**src/rtl/inst_fetch_pkg.sv**
```systemverilog
// inst_fetch_pkg: shared fetch/decode widths, instruction field positions and fetch state encoding
package inst_fetch_pkg;
  localparam int INST_LEN = 17;
  localparam int PC_LEN = 5;
  localparam int PROG_DEPTH = 32;
  localparam int ALU_MSB = 16;
  localparam int ALU_LSB = 15;
  localparam int OP1_MSB = 14;
  localparam int OP1_LSB = 10;
  localparam int OP2_MSB = 9;
  localparam int OP2_LSB = 5;
  localparam int DEST_MSB = 4;
  localparam int DEST_LSB = 0;
  typedef logic [PC_LEN:0] cnt_t;
  typedef enum logic {IDLE, RUN} fetch_state_t;
endpackage

```
**src/rtl/inst_fetch_mem.sv**
```systemverilog
// inst_mem: program store with one synchronous write port and one registered read port
module inst_mem
  import inst_fetch_pkg::*;
(
  input  logic                clk,
  input  logic                rst,
  input  logic                we,
  input  logic [PC_LEN-1:0]   waddr,
  input  logic [INST_LEN-1:0] wdata,
  input  logic                re,
  input  logic [PC_LEN-1:0]   raddr,
  output logic [INST_LEN-1:0] rdata
);
  logic [INST_LEN-1:0] mem [PROG_DEPTH];
  always_ff @(posedge clk)
    if (we) mem[waddr] <= wdata;
  always_ff @(posedge clk)
    if (rst) rdata <= '0;
    else if (re) rdata <= mem[raddr];
endmodule

```
**src/rtl/inst_fetch.sv**
```systemverilog
// inst_fetch: walks the program memory from address 0 and hands words to decode with a valid/stall handshake
module inst_fetch
  import inst_fetch_pkg::*;
(
  input  logic                clk,
  input  logic                rst,
  input  logic                load_en,
  input  logic [PC_LEN-1:0]   load_addr,
  input  logic [INST_LEN-1:0] load_data,
  input  logic [PC_LEN:0]     prog_len,
  input  logic                start,
  input  logic                stall,
  output logic [INST_LEN-1:0] inst,
  output logic                inst_valid,
  output logic [PC_LEN-1:0]   pc,
  output logic                busy,
  output logic                done
);
  fetch_state_t state, state_nxt;
  cnt_t nxt, len;
  logic accept, fetch, finish, we;
  always_ff @(posedge clk)
    if (rst) begin
      state <= IDLE;
      nxt <= '0;
      len <= '0;
      pc <= '0;
      inst_valid <= 1'b0;
      done <= 1'b0;
    end else begin
      state <= state_nxt;
      done <= finish;
      if (accept) begin
        nxt <= '0;
        len <= prog_len > cnt_t'(PROG_DEPTH) ? cnt_t'(PROG_DEPTH) : prog_len;
      end
      if (fetch) begin
        pc <= nxt[PC_LEN-1:0];
        nxt <= nxt + 1'b1;
        inst_valid <= 1'b1;
      end
      if (finish) inst_valid <= 1'b0;
    end
  always_comb
    state_nxt = accept ? RUN : finish ? IDLE : state;
  always_comb begin
    accept = state == IDLE && start && prog_len != '0;
    fetch = state == RUN && !stall && nxt < len;
    finish = state == RUN && !stall && nxt == len;
    we = state == IDLE && load_en && 32'(load_addr) < 32'(PROG_DEPTH);
    busy = state == RUN;
  end
  inst_mem u_mem (
    .clk(clk),
    .rst(rst),
    .we(we),
    .waddr(load_addr),
    .wdata(load_data),
    .re(fetch),
    .raddr(nxt[PC_LEN-1:0]),
    .rdata(inst)
  );
endmodule

```
**config.mk**
```make
export PLATFORM = ihp-sg13g2
export DESIGN_NAME = inst_fetch
export DESIGN_NICKNAME = d
export VERILOG_FILES = /design/src/rtl/inst_fetch_pkg.sv /design/src/rtl/inst_fetch_mem.sv /design/src/rtl/inst_fetch.sv
export SDC_FILE = /design/constraint.sdc
export NUM_CORES = 1
export LEC_CHECK = 0
export ABC_CLOCK_PERIOD_IN_PS = 1400
export BUFFER_PORTS_ARGS = -buffer_cell sg13g2_buf_2
export CORE_UTILIZATION = 55
export DETAILED_ROUTE_END_ITERATION = 6
export PLACE_DENSITY = 0.78
export RECOVER_POWER = 50
export SLEW_MARGIN = 5
export SYNTH_ARGS = -nofsm -noshare
export SYNTH_HDL_FRONTEND = slang
export SYNTH_SLANG_ARGS = --single-unit
```
**constraint.sdc**
```tcl
create_clock -name clk -period 1.4 [get_ports clk]
set_input_delay 0.28 -clock clk [delete_from_list [all_inputs] [get_ports clk]]
set_output_delay 0.28 -clock clk [all_outputs]
set_load 0.02 [all_outputs]
```
; ---- After elaboration in Yosys (flattened, before gate mapping)
; Memory sizes are Yosys's and may differ from the RTL's. A register that Yosys moved wholly into a read port is not among the register bits.
; Cells that the tools add are included.
[word_totals]
regBits = 20
ram_bits = 544
inputBits = 33
output_inout_bits = 25
word_cells = 30
memories = 1
[classes]
n_addsub = 1
magnitude_cmp = 2
eq_ne = 1
n_mux = 7
bitwise_logic = 1
n_reduce_logical = 11
[memory_table]
columns = name, words, word_bits, rd, rd_clocked_by_memory_dff, write_ports, line
row1 = u_mem.mem, 32, 17, 1, 1, 1, inst_fetch_mem.sv:14  ; logic [INST_LEN-1:0] mem [PROG_DEPTH];
[ops]
columns = cell, count
row1 = two-way mux 6 bit, 3
row2 = "adder 6 x 1 -> 6 bit, second input constant", 1
row3 = == test 6 bit, 1
row4 = "> comparator 6 bit, second input constant", 1
row5 = logical AND 1 bit, 6
row6 = less-than comparator 6 bit, 1
row7 = nonzero test 6 bit, 1
row8 = two-way mux 1 bit, 4
row9 = nonzero test 2 bit, 2
row10 = OR reduction 2 bit, 1
row11 = zero test 1 bit, 1
row12 = NOT 1 bit, 1

; ---- Longest topological paths before layout
; Gate-level depths: netlist (run 1).
[depth]
depth_word = 5
ltp_mapped = 9

; ---- Cells and area by module
; Synthesis (run 1) repeated with hierarchy kept, for this count alone.
[hier_totals]
hier_cells = 1863
hier_area_um2 = 50648.3
[by_module_without_submodules]
columns = mod, instances, cells_each, area_each_um2, seq_area_each_um2
row1 = inst_mem, 1, 1731, 48552.9, 27482.7
row2 = inst_fetch, 1, 132, 2095.4, 979.8

; ---- Worst setup path after synthesis (run 1)
; Ideal clock, no wire load.
[synth_path]
path_type = input -> register
startpoint = input load_en
endpoint = memory u_mem.mem[0][10]
setup_ps = 122
t_arrival_ps = 1175
t_required_ps = 1278
setup_slack_ps = 102
path_stages = 8
n_path_buf = 3
path_cell_list = nor2b_2 -> nor2b_2 -> nand2b_1 -> buf_4 -> nor4_2 -> buf_2 -> buf_8 -> mux2_1
[synth_via]
elab_chain_len = 3
[synth_rtl]
columns = item, line
row1 = from (decl), inst_fetch.sv:7  ; input logic load_en,
row2 = logical AND 1 bit, inst_fetch.sv:50  ; we = state == IDLE && load_en && 32'(load_addr) < 32'(PROG_DEPTH);
row3 = two-way mux 1 bit, inst_fetch_mem.sv:16  ; if (we) mem[waddr] <= wdata;
row4 = two-way mux 1 bit (not written as such), inst_fetch_mem.sv:16
row5 = to (decl), inst_fetch_mem.sv:14
; Every way passes these cells.

; ---- Final worst setup path (run 1)
[layout_path]
startpoint = register nxt[2]
endpoint = register u_mem.rdata[10], read port of u_mem.mem
[layout_via]
elab_chain_len = 2
[layout_rtl]
columns = item, line
row1 = from (decl), inst_fetch.sv:20  ; cnt_t nxt, len;
row2 = from (signal assigned), inst_fetch.sv:39  ; nxt <= nxt + 1'b1;
row3 = less-than comparator 6 bit, inst_fetch.sv:48  ; fetch = state == RUN && !stall && nxt < len;
row4 = logical AND 1 bit, inst_fetch.sv:48
row5 = to (decl), inst_fetch_mem.sv:12  ; output logic [INST_LEN-1:0] rdata
; Several ways; a longest one is shown, not always the timed one.
; A chain may end at the register's enable or synchronous reset.

==> results of run 1 <==
==> per-stage QoR <==
stage	hold WS [ps]	setup TNS (ps)	total power [uW]	instance area (um2)
4_1_cts	89.9	-576	46000	62700
6_report	151	-1280	46100	63200
5_1_grt	111	-24460	47200	63200
2_1_floorplan	280	0	29800	54000
3_5_place_dp	289	-63090	31000	57900
3_3_place_gp	288	-45230	30800	57900
==> kinds of logic after synthesis <==
kind of cell | Yosys count | share of synthesized area (%)
AO/OA/AOI/OAI | 112 | 2.34
XOR/XNOR | 1 | 0.0292
buffers and inverters | 234 | 5.16
flip-flops | 581 | 57.2
multiplexers | 706 | 30.6
other | 1 | 0.0146
AND/OR/NAND/NOR | 263 | 4.67
==> tightest hold or removal path, cell delays in order <==
cell	delay (ps)
buf_2	60
a22oi_1	70
nor2_1	30
==> sequential cells by signal, indices dropped and copies added (netlist names) <==
| name | cells |
|---|---|
| u_mem.rdata | 17 |
| len | 6 |
| busy | 1 |
| done | 1 |
| inst_valid | 1 |
| u_mem.mem | 544 |
| pc | 5 |
| nxt | 6 |
==> final cells by class <==
class	count	area [um2]
clock buffer	98	4420
fill	3494	26500
inverter	19	134
multi-input combinational	1082	19000
sequential	581	28500
tie	581	4220
timing repair buffer	489	6940
==> power by group <==
group	internal, uW	switching [uW]
Clock	10100	4960
Combinational	2290	1430
Sequential	26300	1010
==> layout by cell type (no fill, tap or decap), types with 22 or more instances in the layout <==
cell type  netlist  final
mux2_1         584    583
tiehi            1    581
dfrbpq_1       581    576
buf_1           89    212
buf_16           1    134
mux4_1         122    122
buf_2           43    112
buf_8           19     95
nor2_1          96     73
o21ai_1         35     35
buf_4           63     34
nand2b_1        32     32
nand2_1         32     26
a22oi_1         25     25
nor2_2           1     24
a21oi_1         32     22
==> repair_timing <==
action	in CTS	in global routing
setup buffers	10	25
gates resized for setup	38	89
setup endpoints to repair	50	355
hold buffers	0	0
gates cloned	0	0
pin swaps	10	50
==> path summary, 6_finish.rpt <==
check,end,from,slack (ps),cells after the start
worst max-delay path,u_mem.rdata[10],nxt[2],-120,8
worst min-delay path,len[4],prog_len[4],150,3
worst max register to register,u_mem.rdata[10],nxt[2],-120,8
worst min register to register,pc[4],pc[4],300,2
==> per-layer routing <==
metal   GRT usage, %  vias up  share of wire (%)
Metal4         0.334        2                3.2
Metal2          27.5     8236                 54
Metal5             0        -             0.0010
Metal1             -     8808                  -
Metal3          17.7      347                 43
==> reports/qor.csv, run 1 <==
stage;metric;value;unit
timing;maxSlewHeadroom;88.2;%
yosys;synth-seq-cells;581;
timing;final-max-slew-violation-count;0;
floorplanning;io_pins;58;
clocking;clk_latency;340;ps
yosys;synth_warnings;1;
clocking;cts_max_level;4;
yosys;yosysTopAreaCellShare;57.2;%
clocking;cts_tree;built;
critical_path;worstPathCellList;buf_2 > buf_8 > buf_4 > mux4_1 > nor2_1 > a221oi_1 > a221oi_1 > a221oi_1;
yosys;synth_area_per_cell;26.2;um2
yosys;post-synth-top-count-cell;mux2_1;
critical_path;start_kind;flop;
clocking;cts_buffers;90;
drt;metal2Wirelength;52100;um
yosys;synth_ff_type;dfrbpq_1;
critical_path;slowest_delay;240;ps
drt;wl_metal3;41900;um
drt;wl;97000;um
cells_and_area;finalCoreUtilization;70.4;%
place;place_ws;-219;ps
critical_path;crit_type;flop to flop;
floorplanning;die_h;336;um
floorplanning;taps;0;
critical_path;worstPathRequired;1580;ps
timing;setup_viol;56;
critical_path;crit_top_cell;a221oi_1;
yosys;seq_area_frac_synth;57.2;%
place;gp_congestion;0.492;
power;powerDensity;729;nW/um2
floorplanning;dieArea;113000;um2
global_routing;grt_max_degree;17;
yosys;syn-cell-area;49800;um2
timing;tightest_slew;296;ps
global_routing;grt_pass1_wl;145000;um
cells_and_area;drive_above_1_share;15.7;%
global_routing;gr-total-overflow;0;
timing;timing.final.ws_setup;-119;ps
critical_path;endpoint_kind;flop;
global_routing;grt_pass1_vias;18600;
critical_path;crit_slowest_cell;dfrbpq_2;
status;outcome;complete, but fails checks;
place;hpwl;73200;um
global_routing;grt.total_usage;11.2;%
timing;min_period;1520;ps
status;failed_checks;fanout limit, setup timing;
yosys;ys_types;36;
floorplanning;start_util;55.5;%
clocking;clockRootBuffer;buf_16;
power;p_leak;2.24;uW
drt;first_iter_violations;1000;
place;io_buffers;57;
drt;ant_nets;0;
worst_hold_path;hold_path_class;input pin to flop;
global_routing;antenna_found_initial;0;
cells_and_area;n_antenna_cell;0;
clocking;clkTransAtPathRegs;30;ps
timing;hold_viol_final;0;
yosys;synth_top_area_cell;dfrbpq_1;
drt;num_vias;17400;
power;ir_worst_vdd;0.00960;V
cells_and_area;synthToLayoutAreaGrowth;27.0;%
critical_path;arrival;1690;ps
yosys;synth_common_cells;mux2_1, dfrbpq_1, mux4_1, nor2_1, buf_1;
flow_run;maxCapViolCount;0;
floorplanning;fp-row-count;79;
critical_path;crit_fanout;8;
cells_and_area;nets;2877;
critical_path;crit_family;compound AO/OA/AOI/OAI gates;
place;place_inst;2722;
clocking;clk_path_buf_depth;3;
cells_and_area;fin_cells;2850;
floorplanning;die_w;336;um
yosys;synth_area_leaders;dfrbpq_1, mux2_1, mux4_1, buf_4, nor2_1;
drt;via_per_inst;6.10;
timing;rsz0062_at_grt;true;
drt;firstDrtPassIters;5;
drt;wl_metal4;3060;um
timing;drv_fanout;1;
yosys;syn_inst;1898;
critical_path;worstPathBufferInverterCount;3;
drt;wl_per_cell;34.1;um
drt;drc;0;
timing;fin_worst_skew;9.57;ps
floorplanning;core_area;89700;um2
clocking;clock_sinks;581;
timing;period_share;108;%
timing;fmax;658;MHz
Power figures use the tool's default switching activity.
==> run 2: changes to the inputs <==
--- a/config.mk
+++ b/config.mk
@@ -11,7 +11,9 @@
 export DETAILED_ROUTE_END_ITERATION = 6
 export PLACE_DENSITY = 0.78
 export RECOVER_POWER = 50
+export REMOVE_ABC_BUFFERS = 1
 export SLEW_MARGIN = 5
 export SYNTH_ARGS = -nofsm -noshare
 export SYNTH_HDL_FRONTEND = slang
+export SYNTH_HIERARCHICAL = 1
 export SYNTH_SLANG_ARGS = --single-unit
==> run 2 against run 1 <==
The flow still finishes with violations (fanout limit, setup timing). Clock skew down 1.8 ps. Worst setup slack worse by 44 ps. Largest cell class unchanged. Non-clock buffer count down 32. Synthesized cell count down 1.8%. Fmax down 2.8%. Combinational power down 3%. Critical endpoint is now u_mem/rdata[13]. Hold slack better by 9.3 ps. Flip-flop and latch count unchanged. Critical path type unchanged. Largest power group unchanged. Via count down 1.7%. First-iteration DRC count down 13%. Sequential power about the same.
==> reports/qor.csv, run 2 <==
stage;metric;value;unit;change
status;failed_checks;fanout limit, setup timing;;
cells_and_area;top_regs;u_mem/mem: 544 flops, u_mem/rdata: 17 flops;;
clocking;clkTransAtPathRegs;20;ps;about the same
global_routing;grt_max_degree;17;;unchanged
timing;fmax;640;MHz;-2.8%
drt;firstDrtPassIters;5;;unchanged
drt;num_vias;17100;;-1.7%
power;p_leak;2.31;uW;+2.9%
floorplanning;io_pins;58;;unchanged
clocking;clockRootBuffer;buf_16;;
power;powerDensity;740;nW/um2;+1.5%
yosys;synth_ff_type;dfrbpq_1;;
floorplanning;die_w;338;um;+0.77%
cells_and_area;final_common_cell;tiehi;;
timing;fin_worst_skew;7.76;ps;-1.81 ps
place;placed_cell_area;57200;um2;-1.3%
timing;timing.final.ws_setup;-163;ps;-44.3 ps
cells_and_area;top_register;u_mem/mem;;
global_routing;grt.total_usage;11.0;%;-0.19 points
power;switching_share;16.1;%;+0.029 points
critical_path;rr_worst_depth;11;;+3
flow_run;maxCapViolCount;0;;unchanged
clocking;cts_buffers;90;;unchanged
timing;min_period;1560;ps;+44.3 ps
timing;final-max-slew-violation-count;0;;unchanged
critical_path;crit_type;flop to flop;;
critical_path;arrival;1770;ps;+80 ps
cells_and_area;largest_register_ffs;544;;unchanged
floorplanning;die_h;338;um;+0.77%
place;gp_congestion;0.475;;-3.5%
yosys;yosys.area_share.simple;4.66;%;-0.015 points
yosys;synth_common_cells;dfrbpq_1, mux2_1, mux4_1, buf_1, nor2_1;;
timing;drv_fanout;1;;unchanged
critical_path;endpoint_kind;flop;;
power;pwr-share-comb;7.8;%;-0.3 points
global_routing;antenna_found_initial;0;;unchanged
clocking;cts_tree;built;;
power;power.switching;7410;uW;+0.13%
timing;setup_viol;62;;+11%
floorplanning;core_area;90400;um2;+0.80%
yosys;synth_area_leaders;dfrbpq_1, mux2_1, mux4_1, buf_8, buf_1;;
global_routing;gr-total-overflow;0;;unchanged
cells_and_area;final_area;62200;um2;-1.5%
yosys;ys_types;37;;+2.8%
yosys;syn_inst;1863;;-1.8%
yosys;synth_comb_area_leader;multiplexers;;
power;power_frac_clock;32.8;%;about the same
timing;tightest_slew;299;ps;+3.01 ps
cells_and_area;final_cell_mix;tiehi, dfrbpq_1, mux2_1;;
clocking;clk_latency;330;ps;about the same
timing;whs;161;ps;+9.35 ps
floorplanning;dieArea;115000;um2;+1.5%
cells_and_area;finalCoreUtilization;68.8;%;-1.6 points
cells_and_area;synthToLayoutAreaGrowth;22.9;%;
timing;period_share;112;%;+3.2 points
power;p_int;38600;uW;about the same
yosys;synth-xor-area-share;0.0573;%;+0.028 points
global_routing;grt_pass1_wl;146000;um;+0.69%
clocking;clk_path_buf_depth;3;;unchanged
timing;maxSlewHeadroom;88.1;%;-0.12 points
timing;setup-tns-final;-1810;ps;-531 ps
critical_path;crit_fanout;5;;-3
yosys;synth-compound-area-share;1.69;%;-0.66 points
timing;hold_viol_final;0;;unchanged
yosys;synth-seq-cells;581;;unchanged
yosys;synth_top_area_cell;dfrbpq_1;;
drt;ant_nets;0;;unchanged
floorplanning;fp-row-count;79;;unchanged
floorplanning;taps;0;;unchanged
drt;via_per_inst;6.13;;+0.47%
clocking;clock_sinks;581;;unchanged
yosys;post-synth-top-count-cell;dfrbpq_1;;
place;place_inst;2676;;-1.7%
timing;rsz0062_at_grt;true;;
critical_path;start_kind;flop;;
cells_and_area;nets;2816;;-2.1%
drt;wl_per_cell;35.2;um;+3.3%
worst_hold_path;whs_path_depth;3;;unchanged
yosys;yosysTopAreaCellShare;56.2;%;-0.97 points
yosys;syn-cell-area;50600;um2;+1.7%
yosys;muxShareOfSynthArea;30.6;%;about the same
critical_path;worstPathRequired;1600;ps;+20 ps
cells_and_area;fin_cells;2789;;-2.1%
worst_hold_path;hold_path_class;input pin to flop;;
floorplanning;start_util;56.0;%;+0.51 points
place;io_buffers;57;;unchanged
drt;wl;98100;um;+1.1%
global_routing;grt_pass1_vias;18400;;-1.3%
drt;first_iter_violations;870;;-13%
cells_and_area;n_antenna_cell;0;;unchanged
yosys;synth_warnings;4;;+3
power;seqPwrFrac;59.4;%;+0.2 points
status;outcome;complete, but fails checks;;
drt;drc;0;;unchanged
cells_and_area;drive_above_1_share;14.2;%;-1.6 points
yosys;synth_area_per_cell;27.2;um2;+3.6%
power;ir_worst_vdd;0.0182;V;+90%
clocking;cts_max_level;4;;unchanged
place;hpwl;73200;um;about the same
yosys;seq_area_frac_synth;56.2;%;-0.97 points
run 2: worst paths after layout:
kind                                         to  slack, ps            from
worst max register to register  u_mem/rdata[13]       -160          nxt[2]
worst min register to register   u_mem/rdata[6]        300  u_mem/rdata[6]
worst max-delay path            u_mem/rdata[13]       -160          nxt[2]
worst min-delay path                     len[1]        160     prog_len[1]
run 2: cell type report:
cell class / count / area [um2]
timing repair buffer: 457 / 6120
inverter: 14 / 94.3
clock buffer: 98 / 4420
fill: 3651 / 28200
multi-input combinational: 1058 / 18900
tie: 581 / 4220
sequential: 581 / 28500
run 2: power by group through the flow:
stage	Combinational (uW)	Sequential (uW)	Clock, uW
6_report	3600	27300	15100
3_5_place_dp	3450	27500	0
3_3_place_gp	3340	27300	0
4_1_cts	3540	27300	15100
2_1_floorplan	2650	27100	0
5_1_grt	3900	27500	15700
run 2: stage by stage:
stage / setup WS (ps) / power (uW)
after CTS: -115 / 46000
after detailed placement: -224 / 30900
after global routing: -253 / 47100
final: -163 / 46000
after global placement: -203 / 30700
after floorplan: -3130 / 29700
run 2: critical path: stages (launching register included):
cell and delay, ps:
dfrbpq_2 190, nand2b_1 100, a221oi_1 180, a21o_1 180, nand2_2 80, inv_4 30
nor2b_2 140, buf_8 120, buf_16 80, o21ai_1 50, a221oi_1 150, a21o_1 130
run 2: per-layer routing:
layer	wire length [um]	track usage, %
Metal5	0	0
Metal4	2330	0.264
Metal3	43400	17.6
Metal2	52400	27.0
run 2: cell families (layout without fill, tap and decap cells):
kind of cell	after synthesis	count (layout)
muxes	705	705
other	2	581
buffers and inverters	222	569
and+or+nand+nor	266	266
xor gates and xnor gates	2	2
DFF	581	581
AOI/OAI and AO/OA	85	85
run 2: repair_timing:
item                                    CTS  global route
hold buffers                              0             0
gates resized for setup                  35            73
setup buffers                             5            12
cloned                                    0             0
hold endpoints to repair                  0             0
pin swaps                                10            31
endpoints found under the setup margin   75           411
==> run 3: changes to the inputs <==
--- a/config.mk
+++ b/config.mk
@@ -5,11 +5,11 @@
 export SDC_FILE = /design/constraint.sdc
 export NUM_CORES = 1
 export LEC_CHECK = 0
-export ABC_CLOCK_PERIOD_IN_PS = 1400
+export ABC_CLOCK_PERIOD_IN_PS = 1900
 export BUFFER_PORTS_ARGS = -buffer_cell sg13g2_buf_2
 export CORE_UTILIZATION = 55
 export DETAILED_ROUTE_END_ITERATION = 6
-export PLACE_DENSITY = 0.78
+export PLACE_DENSITY = 0.75
 export RECOVER_POWER = 50
 export REMOVE_ABC_BUFFERS = 1
 export SLEW_MARGIN = 5
==> constraint.sdc (replaced) <==
create_clock -name clk -period 1.9 [get_ports clk]
set_input_delay 0.38 -clock clk [delete_from_list [all_inputs] [get_ports clk]]
set_output_delay 0.38 -clock clk [all_outputs]
set_load 0.02 [all_outputs]
==> run 3 against run 2 <==
The run ends with fanout limit unresolved. Total power down 27%. Clock skew up 3.2 ps. Hold slack better by 110 ps. Non-clock buffer count down 124. Die area unchanged. First-iteration DRC count down 2.3%. Cell count down 4.4%. Worst setup slack better by 330 ps. Utilization down 3.5 points.
==> reports/qor.csv, run 3 (synthesis gave the netlist of run 2 again) <==
stage;metric;value;unit;change
status;outcome;complete, but fails checks;;
status;failed_checks;fanout limit;;
worst_hold_path;hold_path_end;len[5];;
cells_and_area;n_antenna_cell;0;;unchanged
power;ir_worst_vdd;0.0207;V;+14%
critical_path;arrival;1930;ps;+160 ps
global_routing;gr-total-overflow;0;;unchanged
timing;min_period;1730;ps;+167 ps
power;powerDensity;572;nW/um2;-23%
cells_and_area;drive_above_1_share;8.63;%;-5.5 points
place;hpwl;70100;um;-4.2%
drt;ant_nets;0;;unchanged
cells_and_area;final_cell_mix;dfrbpq_1, tiehi, mux2_1;;
drt;drc;0;;unchanged
global_routing;grt_pass1_vias;17800;;-3.2%
drt;wl;92000;um;-6.2%
place;place_ws;146;ps;+370 ps
timing;period_share;91.1;%;-21 points
timing;fin_worst_skew;11.0;ps;+3.23 ps
timing;drv_fanout;1;;unchanged
global_routing;grt_max_degree;17;;unchanged
worst_hold_path;whs_path_depth;3;;unchanged
timing;setup_viol;0;;-100%
critical_path;start_kind;flop;;
cells_and_area;nets;2692;;-4.4%
drt;wl_metal4;1590;um;-32%
clocking;clock_sinks;581;;unchanged
clocking;cts_max_level;4;;unchanged
drt;metal2Wirelength;48500;um;-7.5%
clocking;clockRootBuffer;buf_16;;
place;io_buffers;57;;unchanged
floorplanning;fp-row-count;79;;unchanged
drt;first_iter_violations;850;;-2.3%
global_routing;grt_pass1_wl;139000;um;-4.8%
floorplanning;die_w;338;um;unchanged
cells_and_area;largest_register_ffs;544;;unchanged
global_routing;grt.total_usage;10.4;%;-0.57 points
worst_hold_path;hold_path_class;input pin to flop;;
timing;rsz0062_at_grt;false;;
timing;setup-tns-final;0;ps;+1810 ps
cells_and_area;top_register;u_mem/mem;;
critical_path;r2r-start;nxt[1];;
drt;wl_per_cell;34.5;um;-1.9%
cells_and_area;top_regs;u_mem/mem: 544 flops, u_mem/rdata: 17 flops;;
cells_and_area;fin_cells;2665;;-4.4%
clocking;clk_latency;330;ps;about the same
critical_path;rr_worst_depth;10;;-1
power;power.total;33800;uW;-27%
critical_path;worstPathRequired;2100;ps;+500 ps
floorplanning;io_pins;58;;unchanged
critical_path;crit_type;flop to flop;;
global_routing;antenna_found_initial;0;;unchanged
critical_path;endpoint_kind;flop;;
clocking;post_cts_resized;0;;-100%
drt;wl_metal3;42000;um;-3.3%
worst_hold_path;hp-start;prog_len[5];;
clocking;clk_path_buf_depth;3;;unchanged
critical_path;reg2reg_to;u_mem/rdata[12];;
critical_path;regToRegSetupSlack;170;ps;+330 ps
place;place_inst;2567;;-4.1%
drt;num_vias;16200;;-5.4%
floorplanning;die_h;338;um;unchanged
floorplanning;start_util;56.0;%;unchanged
timing;maxSlewHeadroom;83.4;%;-4.7 points
clocking;clkTransAtPathRegs;20;ps;about the same
timing;tightest_slew;415;ps;+117 ps
critical_path;crit_fanout;7;;+2
clocking;cts_buffers;90;;unchanged
drt;via_per_inst;6.07;;-1.0%
place;gp_congestion;0.474;;-0.29%
drt;firstDrtPassIters;4;;-1
cells_and_area;synthToLayoutAreaGrowth;16.6;%;
floorplanning;dieArea;115000;um2;unchanged
floorplanning;taps;0;;unchanged
clocking;cts_setup_buffers;0;;-5
timing;fmax;578;MHz;-9.7%
clocking;postCtsHoldBufs;0;;unchanged
floorplanning;core_area;90400;um2;unchanged
power;p_leak;2.40;uW;+4.1%
timing;hold_viol_final;0;;unchanged
timing;whs;267;ps;+106 ps
timing;timing.final.ws_setup;170;ps;+333 ps
flow_run;maxCapViolCount;0;;unchanged
cells_and_area;fillers;3929;;+7.6%
timing;final-max-slew-violation-count;0;;unchanged
clocking;cts_tree;built;;
-- run 3: layer usage --
| layer | up-vias | global-route usage, % | part of all wire (%) |
|---|---|---|---|
| Metal5 | - | 0 | 0 |
| Metal4 | 0 | 0.213 | 1.7 |
| Metal3 | 236 | 17.1 | 46 |
| Metal2 | 7570 | 25.0 | 53 |
| Metal1 | 8370 | - | - |
-- run 3: worst max-delay path by stage --
| stage | end | slack [ps] | startpoint | depth (start not counted) |
|---|---|---|---|---|
| floorplan | u_mem/rdata[11] | -2630 | nxt[2] | 7 |
| global placement | u_mem/mem[12][13] | 150 | load_en | 8 |
| detailed placement | u_mem/mem[12][11] | 150 | load_en | 8 |
| CTS | u_mem/rdata[8] | 220 | nxt[2] | 8 |
| global route | u_mem/rdata[5] | 50 | nxt[1] | 11 |
| finish | u_mem/rdata[12] | 170 | nxt[1] | 10 |
-- run 3: final cells by class --
| class | instances | area [um2] | share of cell area (%) |
|---|---|---|---|
| sequential | 581 | 28500 | 48.2 |
| clock buffer | 98 | 4420 | 7.49 |
| tie | 581 | 4220 | 7.14 |
| inverter | 14 | 92.5 | 0.157 |
| multi-input combinational | 1058 | 18700 | 31.7 |
| timing repair buffer | 333 | 3110 | 5.27 |
-- run 3: power breakdown --
group          total (uW)  switching [uW]  internal (uW)
Sequential          20100             751          19400
Combinational        2530             958           1570
Clock               11100            3680           7440
-- run 3: worst max-delay path, stage by stage, from the launching register on --
cell and delay (ps):
dfrbpq_1 250, nor2b_1 120, a221oi_1 150, a21o_1 230
nand2_1 190, inv_4 70, nor2b_1 110, buf_4 140
buf_2 140, nand3_1 100, o21ai_1 100
-- run 3: through the flow --
stage | instance area [um2] | util (%)
CTS | 59300 | 65.6
detailed placement | 54900 | 60.7
global route | 59100 | 65.3
floorplan | 51500 | -
global placement | 54900 | 60.7
finish | 59100 | 65.3
